`config.mk`:
```
export PLATFORM = ihp-sg13g2
export DESIGN_NAME = iq_merge
export DESIGN_NICKNAME = d
export VERILOG_FILES = /design/src/rtl/iq_pkg.sv /design/src/rtl/iq_merge_bit_timer.sv /design/src/rtl/iq_merge.sv
export SDC_FILE = /design/constraint.sdc
export NUM_CORES = 1
export LEC_CHECK = 0
export BUFFER_PORTS_ARGS = -buffer_cell sg13g2_buf_2
export CELL_PAD_IN_SITES_DETAIL_PLACEMENT = 0
export CELL_PAD_IN_SITES_GLOBAL_PLACEMENT = 1
export CORE_AREA = 17 17 80 83
export CTS_BUF_LIST = sg13g2_buf_16
export DETAILED_ROUTE_END_ITERATION = 8
export DIE_AREA = 0 0 97 100
export PLACE_DENSITY_LB_ADDON = 0.3
export SLEW_MARGIN = 20
export SYNTH_ARGS = -nofsm -noshare
export SYNTH_HDL_FRONTEND = slang
export SYNTH_SLANG_ARGS = --single-unit
```
`constraint.sdc`:
```
create_clock -name clk -period 0.9 [get_ports clk]
set_input_delay 0.045 -clock clk [delete_from_list [all_inputs] [get_ports clk]]
set_output_delay 0.045 -clock clk [all_outputs]
set_load 0.03 [all_outputs]
```
`src/rtl/iq_pkg.sv`:
```
// iq_pkg: shared definitions for the IQ merge serializer.
// Holds the FSM state encoding and a constant ceil(log2) helper used to size
// the sample and bit-index counters.
package iq_pkg;

  typedef enum logic [1:0] {
    IDLE  = 2'd0,
    ALIGN = 2'd1,
    RUN   = 2'd2
  } state_t;

  // Number of bits needed to count 0..n-1 (ceil(log2(n))), for n >= 2.
  function automatic int ceil_log2(input int n);
    int r;
    int v;
    r = 0;
    v = n - 1;
    while (v > 0) begin
      r = r + 1;
      v = v >> 1;
    end
    return r;
  endfunction

endpackage

```
`src/rtl/iq_merge_bit_timer.sv`:
```
// bit_timer: per-symbol timing for the IQ serializer.
// Counts SAMPLE cycles per bit and 2*BPC bits per symbol.
// Ports:
//   clk          system clock, rising edge
//   rst          synchronous active-high reset
//   clear        return both counters to zero (load, resync, leaving RUN)
//   run          advance the counters this cycle
//   last_sample  sample counter is at SAMPLE-1
//   last_bit     bit index is at 2*BPC-1
module bit_timer
  import iq_pkg::*;
#(
  parameter int SAMPLE = 100,
  parameter int BPC    = 1
) (
  input  logic clk,
  input  logic rst,
  input  logic clear,
  input  logic run,
  output logic last_sample,
  output logic last_bit
);

  localparam int SW = ceil_log2(SAMPLE);
  localparam int BW = ceil_log2(2 * BPC);
  localparam logic [SW-1:0] SMP_LAST = SW'(SAMPLE - 1);
  localparam logic [BW-1:0] BIT_LAST = BW'(2 * BPC - 1);

  logic [SW-1:0] smp;
  logic [BW-1:0] bidx;

  assign last_sample = (smp == SMP_LAST);
  assign last_bit    = (bidx == BIT_LAST);

  always_ff @(posedge clk) begin
    if (rst || clear) begin
      smp  <= '0;
      bidx <= '0;
    end else if (run) begin
      if (last_sample) begin
        smp  <= '0;
        bidx <= last_bit ? '0 : bidx + 1'b1;
      end else begin
        smp <= smp + 1'b1;
      end
    end
  end

endmodule

```
`src/rtl/iq_merge.sv`:
```
// iq_merge: serializes decided I/Q symbol bits into one demodulated bit stream.
// Each symbol yields 2*BPC bits, each held SAMPLE cycles, MSB first; Q bits
// lead unless IQ_FIRST=1.
// Ports:
//   clk         system clock, rising edge
//   rst         synchronous active-high reset
//   en          level enable; low returns to IDLE with outputs cleared
//   sym_valid   one-cycle pulse: new symbol on sample_d_I / sample_d_Q
//   sample_d_I  decided I bits
//   sample_d_Q  decided Q bits
//   demo_ser_o  serial bit stream
//   ser_valid   demo_ser_o carries symbol data
//   bit_strobe  first cycle of each output bit
//   sync_err    one-cycle pulse on resync or underrun
//
// state | meaning
// IDLE  | disabled, outputs low
// ALIGN | enabled, waiting for the first/next sym_valid
// RUN   | shifting out the loaded symbol
module iq_merge
  import iq_pkg::*;
#(
  parameter int SAMPLE   = 100,
  parameter int BPC      = 1,
  parameter int IQ_FIRST = 0
) (
  input  logic           clk,
  input  logic           rst,
  input  logic           en,
  input  logic           sym_valid,
  input  logic [BPC-1:0] sample_d_I,
  input  logic [BPC-1:0] sample_d_Q,
  output logic           demo_ser_o,
  output logic           ser_valid,
  output logic           bit_strobe,
  output logic           sync_err
);

  localparam int FW = 2 * BPC;

  state_t        state;
  logic [FW-1:0] sreg;
  logic [FW-1:0] load_vec;
  logic          last_sample;
  logic          last_bit;
  logic          frame_end;
  logic          timer_clear;
  logic          timer_run;

  assign load_vec  = (IQ_FIRST != 0) ? {sample_d_I, sample_d_Q}
                                     : {sample_d_Q, sample_d_I};
  assign frame_end = last_sample && last_bit;

  // Counters sit at zero outside RUN and restart on every (re)load.
  assign timer_clear = !en || (state != RUN) || sym_valid;
  assign timer_run   = en && (state == RUN);

  bit_timer #(
    .SAMPLE(SAMPLE),
    .BPC   (BPC)
  ) u_bit_timer (
    .clk        (clk),
    .rst        (rst),
    .clear      (timer_clear),
    .run        (timer_run),
    .last_sample(last_sample),
    .last_bit   (last_bit)
  );

  // The shift register MSB is the serial output, so it is cleared whenever
  // the stream must read 0.
  assign demo_ser_o = sreg[FW-1];

  always_ff @(posedge clk) begin
    if (rst) begin
      state      <= IDLE;
      sreg       <= '0;
      ser_valid  <= 1'b0;
      bit_strobe <= 1'b0;
      sync_err   <= 1'b0;
    end else begin
      bit_strobe <= 1'b0;
      sync_err   <= 1'b0;
      if (!en) begin
        state     <= IDLE;
        sreg      <= '0;
        ser_valid <= 1'b0;
      end else begin
        case (state)
          IDLE: state <= ALIGN;
          ALIGN: begin
            if (sym_valid) begin
              sreg       <= load_vec;
              ser_valid  <= 1'b1;
              bit_strobe <= 1'b1;
              state      <= RUN;
            end
          end
          RUN: begin
            if (sym_valid) begin
              // On the frame's last cycle this is a seamless reload;
              // anywhere else it abandons the current symbol.
              sreg       <= load_vec;
              bit_strobe <= 1'b1;
              sync_err   <= !frame_end;
            end else if (frame_end) begin
              sreg      <= '0;
              ser_valid <= 1'b0;
              sync_err  <= 1'b1;
              state     <= ALIGN;
            end else if (last_sample) begin
              sreg       <= sreg << 1;
              bit_strobe <= 1'b1;
            end
          end
          default: begin
            state     <= IDLE;
            sreg      <= '0;
            ser_valid <= 1'b0;
          end
        endcase
      end
    end
  end

endmodule

```
# After elaboration in Yosys (flattened, before gate mapping)

Cells that the tools add are included.

Register bits: 15
Input bits: 6
Output and inout bits: 4

$add $sub $neg: 2
Eq/ne operators: 8
Muxes and demuxes: 22
Bitwise operators: 3
Reduce and logical (&&, ||, !) cells: 14

Operators with widths:

| kind                | number |
|---|---|
| $mux 2              | 7 |
| $pmux 2 s3          | 2 |
| $mux 1              | 10 |
| $ne 2x2->1 const B  | 4 |
| $add 7x1->7 const B | 1 |
| $eq 7x7->1 const B  | 1 |
| $mux 7              | 1 |
| $reduce_and 3->1    | 2 |
| $ne 4x4->1 const B  | 1 |
| $reduce_and 4->1    | 1 |
| $logic_or 1x1->1    | 3 |
| $not 1->1           | 3 |
| $pmux 1 s3          | 1 |
| $reduce_or 3->1     | 1 |
| $eq 2x1->1 const B  | 1 |
| $eq 2x2->1 const B  | 1 |
| $logic_and 1x1->1   | 2 |
| $logic_not 1->1     | 2 |
| $logic_not 2->1     | 1 |
| $pmux 1 s2          | 1 |
| $reduce_and 2->1    | 1 |
| $reduce_or 2->1     | 1 |
| $add 1x1->1 const B | 1 |

# Longest topological paths before layout

Gate-level depths: netlist of the first run.

Word-level depth: 5
Mapped depth: 5

# By module

Synthesis of the first run repeated with hierarchy kept, for this count alone.

Cells, all modules: 87
Area total of the unflattened synthesis: 1444.3 um^2

Modules (own cells, without submodules):

| module    | instances | cells each | area each (um^2) | seq. area each (um^2) |
|---|---|---|---|---|
| bit_timer | 1         | 41         | 740.3            | 391.9 |
| iq_merge  | 1         | 46         | 704.0            | 342.9 |

# Worst setup path after synthesis of the first run

OpenSTA, ideal clock, no wires.

Path type: flip-flop to flip-flop
Start point: reg u_bit_timer.smp[0]
End point: reg bit_strobe
Library setup time: 138 ps
Data arrival time: 777 ps
Data required time: 762 ps
Setup slack: -15 ps
Cell stages (with the launch flop): 5
Path buffers: 0
Cells stage by stage: dfrbpq_1 -> and2_1 -> nand4_1 -> or2_1 -> a221oi_1

Cells in the longest elaborated chain, start to end: 5
Elaborated cells between the ends (all ways): 6
Those cells by class: eq/ne: 1; mux: 4; reduce/logical: 1

RTL lines:

| what                                        | line                            | text |
|---|---|---|
| from (decl)                                 | iq_merge_bit_timer.sv:29        | `logic [SW-1:0] smp;` |
| from (signal assigned)                      | iq_merge_bit_timer.sv:44        | `smp <= smp + 1'b1;` |
| $eq 7x7->1 *                                | iq_merge_bit_timer.sv:32        | `assign last_sample = (smp == SMP_LAST);` |
| $mux 1 or $logic_and 1x1->1 (tied branches) | iq_merge.sv:111, iq_merge.sv:52 |  |
| $mux 1 *                                    | iq_merge.sv:106                 | `end else if (frame_end) begin` |
| $mux 1 *                                    | iq_merge.sv:100                 | `if (sym_valid) begin` |
| $pmux 1 s2 *                                | iq_merge.sv:89                  | `case (state)` |
| to (signal assigned)                        | iq_merge.sv:95                  | `bit_strobe <= 1'b1;` |
| to (signal assigned)                        | iq_merge.sv:104                 | `bit_strobe <= 1'b1;` |
| to (signal assigned)                        | iq_merge.sv:113                 | `bit_strobe <= 1'b1;` |
| to (decl)                                   | iq_merge.sv:35                  | `output logic bit_strobe,` |

Mark *: on every way between the ends. The rest lies on a longest branch, timed or not.
A chain may end at the register's enable or synchronous reset.

# Worst setup path in the final report of the first run

Ends and elaborated chain as after synthesis.

==> impl_summary.md, run 1 <==
Clock network
The clock slew seen by the registers of the worst setup and hold paths is 0.02 ns. The number of clock sinks is 15. Buffers inserted to repair hold after CTS numbered 0. Clock tree synthesis selected as its root buffer the cell sg13g2_buf_16.

At the later pin of the worst-skew pair, clock insertion delay measures 0.13 ns. The clock passes through at most 2 buffers. In this run, CTS created clock tree buffers numbering 5.

TritonCTS built the clock tree. The H-tree was split into 2 levels.

Route
The DRC violation count after routing is 0. For this block, wires on Metal2 add up to 1725 um. The via count is 755.

The first routing iteration left 64 violations. The sum of Metal4 wire segment lengths after detailed routing is 63 um. After detailed routing, the Metal3 layer carries 968 um of wire. The final layout contains routed wiring with a total length of 2757 um. Before antenna repair, the detailed router went through 4 iterations. Dividing the detail-routed wire length by the instance count gives 19.01 um.

The average vias per placed instance is 5.207. Once detail routing completed, the nets flagged for antenna violations numbered 0.

Layout
The area of the multi-input gates is 698.5 um2. The antenna diode count is 0. The number of fillers in the final layout is 217. For this run, the share of the core covered by cells in the final layout is 0.5558.

The share of post-route cells with drive strength above 1 is 0.2069. The area growth from synthesis to layout is 41.32%. The number of nets at the end of the flow is 150.

Across the whole layout, storage elements account for 742.1 um2.

Hold path
The class of the worst hold path is in -> reg. The startpoint identified for the worst hold timing path is en. The number of instances on the worst hold path is 3. The endpoint with the worst hold slack is ser_valid.

Die
The die footprint is 9700 um2. The initial cell density of the core is 0.3933. The core region is 3774 um2. 10 I/O pins were placed.

Across the placement rows, the number of tap cells is 0. After floorplanning, the core was divided into 16 placement rows. Measured along the y axis, the die boundary spans 100 um. The die outline width is 97 um.

Power and ir drop
Summed over all cells, the static leakage comes to 115.8 nW. The total power divided by cell area is 979.4 nW/um2. The worst IR drop on VDD is 11.05 mV.

GRT
The initial antenna violation count was 0. For this run the aggregate overflow at the end of global routing stands at 0. The global-route wire length before repair is 4608 um. The via count of the first global-routing pass is 759. In the global route stage, overall resource usage came out at 0.04636.

The maximum number of pins on one net before global-route repair is 7.

Placed design
Input and output buffers added on the ports amount to 9. The congestion estimate from routability-driven global placement came to 0.4569. Prior to clock tree synthesis, the placed netlist has a worst setup slack of -0.03113 ns. Summed over all nets, the half-perimeter wirelength after detailed placement is 1988 um.

Yosys
The post-synthesis cell count is 90. The Yosys warning count is 1. Of the synthesized area, sequential elements account for 0.4951. The distinct cell type count after synthesis is 28. The cell area after synthesis is 1484 um2. After synthesis, the mean cell area works out to 16.49 um2.

Among all flip-flop cells after synthesis, the most frequent one is sg13g2_dfrbpq_1. The number of synthesized register bits is 15.

Setup path
The reg-to-reg setup timing slack is -0.02 ns. By startpoint and endpoint, the worst setup path is classified as reg -> reg. The critical path required time is 0.88 ns. The startpoint identified for the worst register-to-register timing path is u_bit_timer.smp[0]. STA classifies the critical path endpoint as a register. In this run the worst path has a maximum fanout of 4. In this run the critical register-to-register path is captured at bit_strobe. STA classifies the critical path startpoint as a register. STA puts the critical path data arrival time at 0.91 ns.

The worst register-to-register path has a depth of 5.

Timing
Setup repair after global routing could not meet its margin everywhere. The max-slew violation count came to 0. The worst clock skew on the final layout is 0.0009307 ns. In the post-route analysis, the smallest setup slack over all paths is -0.02382 ns. Static timing analysis puts the maximum clock frequency at 1.082 GHz. The max-fanout violation count is 0. Measured against its own limit, the worst slew margin works out to 0.9307. For the pin with the worst max-slew slack, the measured transition is 0.1738 ns. Counting I/O delays and the setup requirement, the final critical path takes 0.9238 ns.

The number of hold violations in the final report is 0. Of the available clock period, the critical path in the final layout requires 1.026. Setup violations remaining at the end of the flow were counted as 3.

Run status
The checks that failed: negative setup slack. The run finished, with violations left.

Flow run
The tool flagged a number of max-cap violations equal to 0.
==> state kept, by name (all words and copies together) (netlist names) <==
signal and count:
sync_err 1, ser_valid 1, state 2, bit_strobe 1
u_bit_timer.last_bit 1, u_bit_timer.smp 7, sreg 2
==> how the worst max path moves through the flow <==
stage	from	end	depth (start not counted)
2_1_floorplan	u_bit_timer.smp[0]	bit_strobe	4
3_3_place_gp	u_bit_timer.smp[6]	sreg[1]	5
3_5_place_dp	u_bit_timer.smp[6]	sreg[1]	5
4_1_cts	u_bit_timer.smp[0]	bit_strobe	5
5_1_grt	u_bit_timer.smp[0]	sreg[1]	5
6_report	u_bit_timer.smp[0]	bit_strobe	5
==> cell families (layout without fill, tap and decap cells) <==
group	Yosys count	in the layout	share of synthesized area
AO/OA/AOI/OAI	14	14	0.09655
XOR/XNOR	7	7	0.06846
buffers and inverters	7	48	0.04034
flip-flops	15	15	0.4951
multiplexers	1	1	0.01223
other	1	15	0.004890
AND/OR/NAND/NOR	45	45	0.2824
==> final cells by class <==
type	instances	share of cell area
Sequential cell	15	0.3538
Multi-Input combinational cell	67	0.3330
Timing Repair Buffer	35	0.1324
Clock buffer	5	0.1081
Tie cell	15	0.05190
Inverter	5	0.01298
Clock inverter	3	0.007785
==> stage by stage <==
step	power [mW]	setup TNS (ns)	hold slack, ns	area [um2]	cells
floorplan	0.9707	-0.001303	0.1604	1589	104
CTS	2.067	-0.01650	0.1143	2061	143
finish	2.054	-0.02832	0.1155	2097	145
global placement	0.9871	-0.002790	0.2490	1769	129
global route	2.116	-0.4314	0.1209	2097	145
detailed placement	0.9882	-0.03885	0.2547	1769	129
==> report_power, final <==
group          internal (mW)  switching, mW
clock network          0.816          0.251
logic                 0.0290         0.0381
registers              0.915        0.00430
==> synthesized netlist by cell type, types with 2 or more instances <==
cell type	instances	area share
sg13g2_a21oi_1	6	0.037
sg13g2_nand3_1	2	0.012
sg13g2_o21ai_1	4	0.024
sg13g2_nand3b_1	2	0.017
sg13g2_dfrbpq_1	15	0.50
sg13g2_nor2b_2	2	0.017
sg13g2_a221oi_1	2	0.020
sg13g2_nor3_1	2	0.012
sg13g2_xor2_1	3	0.029
sg13g2_and3_1	2	0.017
sg13g2_nand4_1	5	0.037
sg13g2_inv_1	5	0.018
sg13g2_nor2_1	9	0.044
sg13g2_nand2_1	7	0.034
sg13g2_nor2b_1	4	0.024
sg13g2_xnor2_1	4	0.039
sg13g2_nand2b_1	4	0.024
sg13g2_or2_1	2	0.012
==> layout by cell type (no fill, tap or decap), drive strengths merged, types with 5 or more instances in the layout <==
cell type  count
buf           40
tiehi         15
dfrbpq        15
nor2          10
inv            8
nand2          7
a21oi          6
nor2b          6
nand4          5
nand2b         5
==> routing by layer <==
layer | vias up | part of all wire | global-route usage
Metal2 | 322 | 0.63 | 0.1438
Metal5 | - | 0 | 0
Metal3 | 16 | 0.35 | 0.05545
Metal4 | 0 | 0.023 | 0
Metal1 | 417 | - | -
==> worst max-delay path, stage by stage, from the launching register on <==
cell	delay, ns
sg13g2_dfrbpq_2	0.19
sg13g2_and2_1	0.08
sg13g2_nand4_1	0.14
sg13g2_buf_1	0.11
sg13g2_or2_1	0.12
sg13g2_a221oi_1	0.14
==> repair_timing <==
action,CTS,global route
endpoints found under the setup margin,4,14
setup buffers,6,2
resized for setup,3,7
pin swaps,5,6
Note: power is estimated with default switching activity, not from simulation.
==> run 2: changes to the inputs <==
Clock period 0.9 ns to 0.8 ns, I/O delays scaled along.
==> impl_summary.md, run 2 (same netlist as run 1, synthesis figures left out) <==
Run status
The run finished, with violations left. The final reports fail on negative setup slack.

Timing
The setup slack of the critical path after layout was -0.09844 ns (-0.07462 ns). The tightest slew margin relative to the limit is 0.9283 (-0.002413). Setup repair after global routing could not meet its margin everywhere. The actual slew at the worst max-slew pin is 0.1799 ns (+0.006050 ns). The time the final worst path needs with I/O delays and setup was 0.8984 ns (-0.02538 ns). The sum of negative setup slack is -0.7749 ns (-0.7466 ns). The worst clock skew on the final layout is 0.002061 ns (+0.001131 ns). The worst hold margin came to 0.2458 ns (+0.1302 ns). The count of endpoints failing setup in the final report is 13 (+10). The fraction of the cycle the final worst path needs is 1.123 (+0.09658). The max-slew violation count is 0 (unchanged). The max-fanout violation count came to 0 (unchanged). The number of hold violations in the final report is 0 (unchanged). The highest achievable clock rate is 1.113 GHz (+2.8%).

Clock network
The buffer type at the clock tree root is sg13g2_buf_16. The source-to-sink clock delay at the later pin of the worst-skew pair is 0.13 ns (about the same). The number of CTS-inserted buffers was 5 (unchanged). TritonCTS built the clock tree. The worst-case clock buffer depth is 2 (unchanged). The count of hold buffers inserted by post-cts repair is 0 (unchanged). The clock slew seen by the registers of the worst setup and hold paths was 0.02 ns (about the same). The number of clock sinks was 15 (unchanged). The H-tree depth reported by CTS came to 2 (unchanged).

Layout
The post-synthesis to final-layout area growth is 51.22%. The library cells used most frequently in the layout, excluding fill and tap cells, are 27 x sg13g2_buf_1, 15 x sg13g2_tiehi, 14 x sg13g2_buf_2. The share of post-route cells with drive strength above 1 is 0.2532 (+0.04635).

The number of fillers in the final layout is 212 (-2.3%). The most frequent standard cell in the layout excluding fill and tap cells is sg13g2_buf_1. The total non-filler cell area in the finished layout was 2244 um2 (+7.0%). The antenna diode count was 0 (unchanged). The filler-free cell count of the finished design was 154 (+6.2%). The number of flip-flops under the largest register name was 7 (unchanged).

The register with the highest flop count is u_bit_timer.smp. The largest registers in the layout are u_bit_timer.smp: 7 flops, sreg: 2 flops, state: 2 flops. The number of nets at the end of the flow is 159 (+6.0%).

Die
The I/O pin count is 10 (unchanged). The number of core rows is 16 (unchanged). The core area was 3774 um2 (unchanged). The die outline width is 97 um (unchanged). The initial cell density of the core is 0.3933 (unchanged). The die footprint is 9700 um2 (unchanged). The die boundary height was 100 um (unchanged). The number of well taps is 0 (unchanged).

Route
The via count is 793 (+5.0%). The number of iterations in the first detailed-routing pass is 4 (unchanged). The DRC violation count after routing is 0 (unchanged). The total wire length is 2850 um (+3.4%).

The average vias per placed instance is 5.149 (-1.1%). The violation count after the first detailed-routing iteration is 66 (+3.1%). The remaining antenna violation count came to 0 (unchanged).

The routed wire length per instance is 18.51 um (-2.7%).

Setup path
The timing endpoint of the critical path is bit_strobe. The critical path goes through nor2b_2 -> nand4_1 -> or2_1 -> a221oi_1. The startpoint of the most critical register-to-register path is u_bit_timer.smp[6]. The start point of the critical path is u_bit_timer.smp[6].

The largest stage delay on the critical path came to 0.18 ns (about the same). The arrival time at the worst endpoint is 0.89 ns (-0.02 ns). The slowest stage of the critical path is the sg13g2_dfrbpq_1 cell. The path type of the worst setup path is reg -> reg. The endpoint of the worst register-to-register path is bit_strobe. The type of element launching the critical path is a register. The critical path required time is 0.79 ns (-0.09 ns).

The type of element capturing the critical path is a register. The length in cells of the worst reg-to-reg path is 4 (-1). The reg-to-reg setup timing slack is -0.1 ns (-0.07 ns). The maximum net fanout on the critical path was 4 (unchanged).

GRT
The aggregate global-route resource usage is 0.04558 (-0.0007800). The final global-route overflow total is 0 (unchanged). The global-route wire length before repair is 4586 um (-0.48%). The maximum number of pins on one net before global-route repair was 9 (+2). The via count of the first global-routing pass came to 795 (+4.7%). The initial antenna violation count was 0 (unchanged).

Placed design
The final weighted congestion in routability-driven placement is 0.4508 (-1.3%). The number of cells after detailed placement was 139 (+7.8%). The standard cell area after detailed placement was 1851 um2 (+4.6%).

The count of buffers inserted at the top-level ports is 9 (unchanged). The post-detailed-placement half-perimeter wirelength is 2111 um (+6.1%).

Power and ir drop
The cell leakage power is 109.6 nW (-5.3%). The total power divided by cell area is 1036 nW/um2 (+5.8%). The worst IR drop on VDD was 7.311 mV (-34%).

Flow run
The number of maximum-capacitance constraint violations is 0 (unchanged).

Hold path
The class of the worst hold path is in -> reg.
run 2: timing repair:
item,CTS,global route
pin swaps,12,9
setup endpoints to repair,13,15
gates resized for setup,8,8
setup buffers,3,4
run 2: area by class of cell:
class	count	area, um2	area share
inverters	5	27.22	0.01213
tie cells	15	108.9	0.04850
repair buffers	44	393.7	0.1754
clock inverters	3	16.33	0.007276
flip-flops and latches	15	743.9	0.3314
multi-input cells	67	727.6	0.3242
clock buffers	5	226.8	0.1011
run 2: worst min-delay path by stage:
stage | from | end | cells past startpoint
floorplan | en | ser_valid | 2
CTS | sample_d_I | sreg[0] | 5
finish | sample_d_I | sreg[0] | 5
global placement | sync_err | sync_err | 1
global route | sample_d_Q | sreg[1] | 4
detailed placement | bit_strobe | bit_strobe | 1
run 2: power by group:
part	internal, mW	switching, mW	total [mW]
Combinational	0.0351	0.0450	0.0802
Sequential	1.03	0.00392	1.03
Clock	0.919	0.293	1.21
run 2: per-layer routing:
layer,vias to the layer above,wire [um],track usage,part of all wire
Metal3,15,1063,0.05887,0.37
Metal1,435,-,-,-
Metal4,0,90,0,0.032
Metal2,343,1696,0.1353,0.60
Metal5,-,0,0,0
run 2: per-stage QoR:
step / util / power (mW) / setup WS (ns)
2_1_floorplan: - / 1.093 / -0.1013
3_5_place_dp: 0.4904 / 1.116 / -0.09960
6_report: 0.5947 / 2.325 / -0.09844
5_1_grt: 0.5947 / 2.393 / -0.1551
3_3_place_gp: 0.4904 / 1.114 / -0.08163
4_1_cts: 0.5750 / 2.343 / -0.09944
run 2: worst max-delay path, delay by kind of cell, from the launching register on:
kind | cells | cell delay (ns)
simple gates | 3 | 0.46
flops | 1 | 0.18
compound gates | 1 | 0.12
==> run 3: changes to the inputs <==
Settings changed: BUFFER_PORTS_ARGS -buffer_cell sg13g2_buf_2 to default, DONT_BUFFER_PORTS from default to 1, PLACE_DENSITY from default to 0.74, PLACE_DENSITY_LB_ADDON 0.3 to default.
==> impl_summary.md, run 3 (same netlist as run 1, synthesis figures left out) <==
Die
The I/O pin count was 10 (unchanged). The die boundary height was 100 um (unchanged). The number of core rows came to 16 (unchanged). The die footprint came to 9700 um2 (unchanged). The die outline width was 97 um (unchanged).

The number of well taps came to 0 (unchanged). The core area is 3774 um2 (unchanged). The initial cell density of the core was 0.3933 (unchanged).

Route
The total length of routed Metal3 wires is 1120 um (+5.4%). The sum of Metal4 wire segment lengths after detailed routing is 72 um (-20%). After detailed routing, no signal wire sits above Metal4.

The DRC violation count after routing is 0 (unchanged). The average vias per placed instance is 5.262 (+2.2%). The remaining antenna violation count was 0 (unchanged).

The via count is 784 (-1.1%). The number of iterations in the first detailed-routing pass is 4 (unchanged). The routed wire length per instance is 19.72 um (+6.5%). The Metal2 wire length is 1745 um (+2.9%). The total wire length came to 2938 um (+3.1%). The violation count after the first detailed-routing iteration is 53 (-20%).

Run status
The final reports fail on negative setup slack. The run finished, with violations left.

Clock network
The source-to-sink clock delay at the later pin of the worst-skew pair is 0.13 ns (about the same). The number of CTS-inserted buffers is 5 (unchanged). The count of hold buffers inserted by post-cts repair is 0 (unchanged). The worst-case clock buffer depth was 2 (unchanged). The H-tree depth reported by CTS came to 2 (unchanged). The clock slew seen by the registers of the worst setup and hold paths is 0.02 ns (about the same). TritonCTS built the clock tree.

The number of clock sinks came to 15 (unchanged). The tree is rooted in a sg13g2_buf_16.

Setup path
The arrival time at the worst endpoint is 0.90 ns (about the same). The cell type of the slowest stage on the worst timing path is sg13g2_dfrbpq_2. In this run the worst setup path begins at u_bit_timer.smp[1]. The worst register-to-register path ends at sreg[1]. The type of element capturing the critical path is a register. The buffering stage count on the worst path with inverters included is 1 (+1).

The cell type group with the largest total delay on the critical path is simple AND/OR/NAND/NOR gates. The critical path required time is 0.79 ns (about the same). The length in cells of the worst reg-to-reg path was 5 (+1). The largest stage delay on the critical path is 0.18 ns (about the same). The critical path goes through and2_1 -> nand4_1 -> buf_2 -> a21o_1 -> a221oi_1.

The startpoint of the most critical register-to-register path is u_bit_timer.smp[1]. The maximum net fanout on the critical path is 4 (unchanged). The critical path is of the reg -> reg type. The timing endpoint of the critical path is sreg[1]. The type of element launching the critical path is a register.

The reg-to-reg setup timing slack came to -0.11 ns (about the same). The logic depth of the worst setup path including buffers is 5 (+1).

Layout
The total non-filler cell area in the finished layout is 2199 um2 (-2.0%). The number of nets at the end of the flow was 154 (-3.1%). The number of fillers in the final layout is 215 (+1.4%). The antenna diode count is 0 (unchanged). The post-synthesis to final-layout area growth is 48.17%. The combined flip-flop and latch cell area is 745.7 um2 (+0.24%).

The final cell utilization of the core is 0.5827 (-0.01202). The largest registers in the layout are u_bit_timer.smp: 7 flops, sreg: 2 flops, state: 2 flops. The area of the multi-input gates was 738.5 um2 (+1.5%).

Leaving out fill and tap cells, the most frequent cell in the layout is sg13g2_buf_1. The number of flip-flops under the largest register name was 7 (unchanged). The register with the highest flop count is u_bit_timer.smp. In the layout the commonest cells are 29 x sg13g2_buf_1, 15 x sg13g2_tiehi, 9 x sg13g2_dfrbpq_1. The share of post-route cells with drive strength above 1 came to 0.2349 (-0.01835).

Power and ir drop
The worst IR drop on VDD is 15.26 mV (+110%). The part of the power in registers is 0.450 (+0.006). The clock network fraction of total power is 0.522 (about the same). The total power divided by cell area came to 1044 nW/um2 (+0.80%). The net switching power came to 0.3220 mW (-5.8%). The cell leakage power came to 110.0 nW (+0.32%). The combinational share of power is 0.028 (-0.006). The switching power as a share of total power was 0.1402 (-0.006739).

The cell-internal power is 1.974 mW (-0.46%). The overall power is 2.296 mW (-1.2%).

Timing
Setup repair after global routing could not meet its margin everywhere. The time the final worst path needs with I/O delays and setup is 0.9100 ns (+0.01157 ns). The setup slack of the critical path after layout came to -0.1100 ns (-0.01157 ns).

The sum of negative setup slack was -1.023 ns (-0.2478 ns). The highest achievable clock rate is 1.099 GHz (-1.3%). The number of hold violations in the final report is 0 (unchanged).

The max-slew violation count was 0 (unchanged). The worst hold margin is 0.07529 ns (-0.1705 ns). The tightest slew margin relative to the limit came to 0.9290 (about the same). The max-fanout violation count is 0 (unchanged).

The fraction of the cycle the final worst path needs is 1.138 (+0.01447). The worst clock skew on the final layout is 0.001364 ns (-0.0006976 ns). The count of endpoints failing setup in the final report is 13 (unchanged). The actual slew at the worst max-slew pin is 0.1781 ns (-0.001758 ns).

Placed design
The count of buffers inserted at the top-level ports is 0 (-9). The standard cell area after detailed placement is 1782 um2 (-3.7%). The final weighted congestion in routability-driven placement is 0.4604 (+2.1%). The post-detailed-placement half-perimeter wirelength is 1903 um (-9.8%).

Flow run
The number of maximum-capacitance constraint violations came to 0 (unchanged).

GRT
The initial antenna violation count is 0 (unchanged). The global-route wire length before repair came to 4802 um (+4.7%). The final global-route overflow total was 0 (unchanged). The aggregate global-route resource usage is 0.04736 (+0.001783). The maximum number of pins on one net before global-route repair is 10 (+1). The via count of the first global-routing pass is 775 (-2.5%).

Hold path
The startpoint of the most critical hold path is sym_valid. The tightest min-delay check is of the in -> reg type.
## run 3: worst register-to-register path: cells and delay by family, from the launching register on
kind	cells	stage delay [ns]
and+or+nand+nor	2	0.23
DFF	1	0.18
buffers and inverters	1	0.13
AOI/OAI and AO/OA	2	0.23
## run 3: metrics by stage
| step | cells | worst slack [ns] |
|---|---|---|
| 2_1_floorplan | 104 | -0.1013 |
| 3_3_place_gp | 132 | -0.1059 |
| 3_5_place_dp | 132 | -0.1461 |
| 4_1_cts | 147 | -0.1100 |
| 5_1_grt | 149 | -0.1872 |
| 6_report | 149 | -0.1100 |
## run 3: layout make-up
class,count,share of cell area
Clock buffer,5,0.1031
Clock inverter,3,0.007426
Inverter,5,0.01238
Multi-Input combinational cell,67,0.3358
Sequential cell,15,0.3391
Tie cell,15,0.04951
Timing Repair Buffer,39,0.1526
## run 3: what timing repair did
action | 4_1_cts | 5_1_grt
endpoints found under the hold margin | 0 | 0
pin swaps | 20 | 13
setup buffers | 9 | 2
resized for setup | 12 | 10
endpoints found under the setup margin | 15 | 15
## run 3: how the worst min path moves through the flow
| stage | slack (ns) | end | cells after the start |
|---|---|---|---|
| final | 0.08 | sreg[0] | 2 |
| after global routing | 0.09 | sreg[0] | 2 |
| after CTS | 0.07 | sreg[0] | 2 |
| after detailed placement | 0.22 | sreg[0] | 2 |
| after global placement | 0.21 | sreg[0] | 2 |
| after floorplan | 0.16 | ser_valid | 2 |
## run 3: layer usage
metal   vias to the layer above  track usage
Metal1                      418            -
Metal2                      348       0.1385
Metal3                       18      0.06267
Metal4                        0            0
Metal5                        -            0
## run 3: power by group through the flow
stage | Combinational, mW | Sequential (mW) | Clock [mW]
floorplan | 0.0510 | 1.04 | 0
global placement | 0.0583 | 1.04 | 0
detailed placement | 0.0593 | 1.04 | 0
CTS | 0.0617 | 1.03 | 1.21
global route | 0.0717 | 1.03 | 1.26
finish | 0.0643 | 1.03 | 1.20
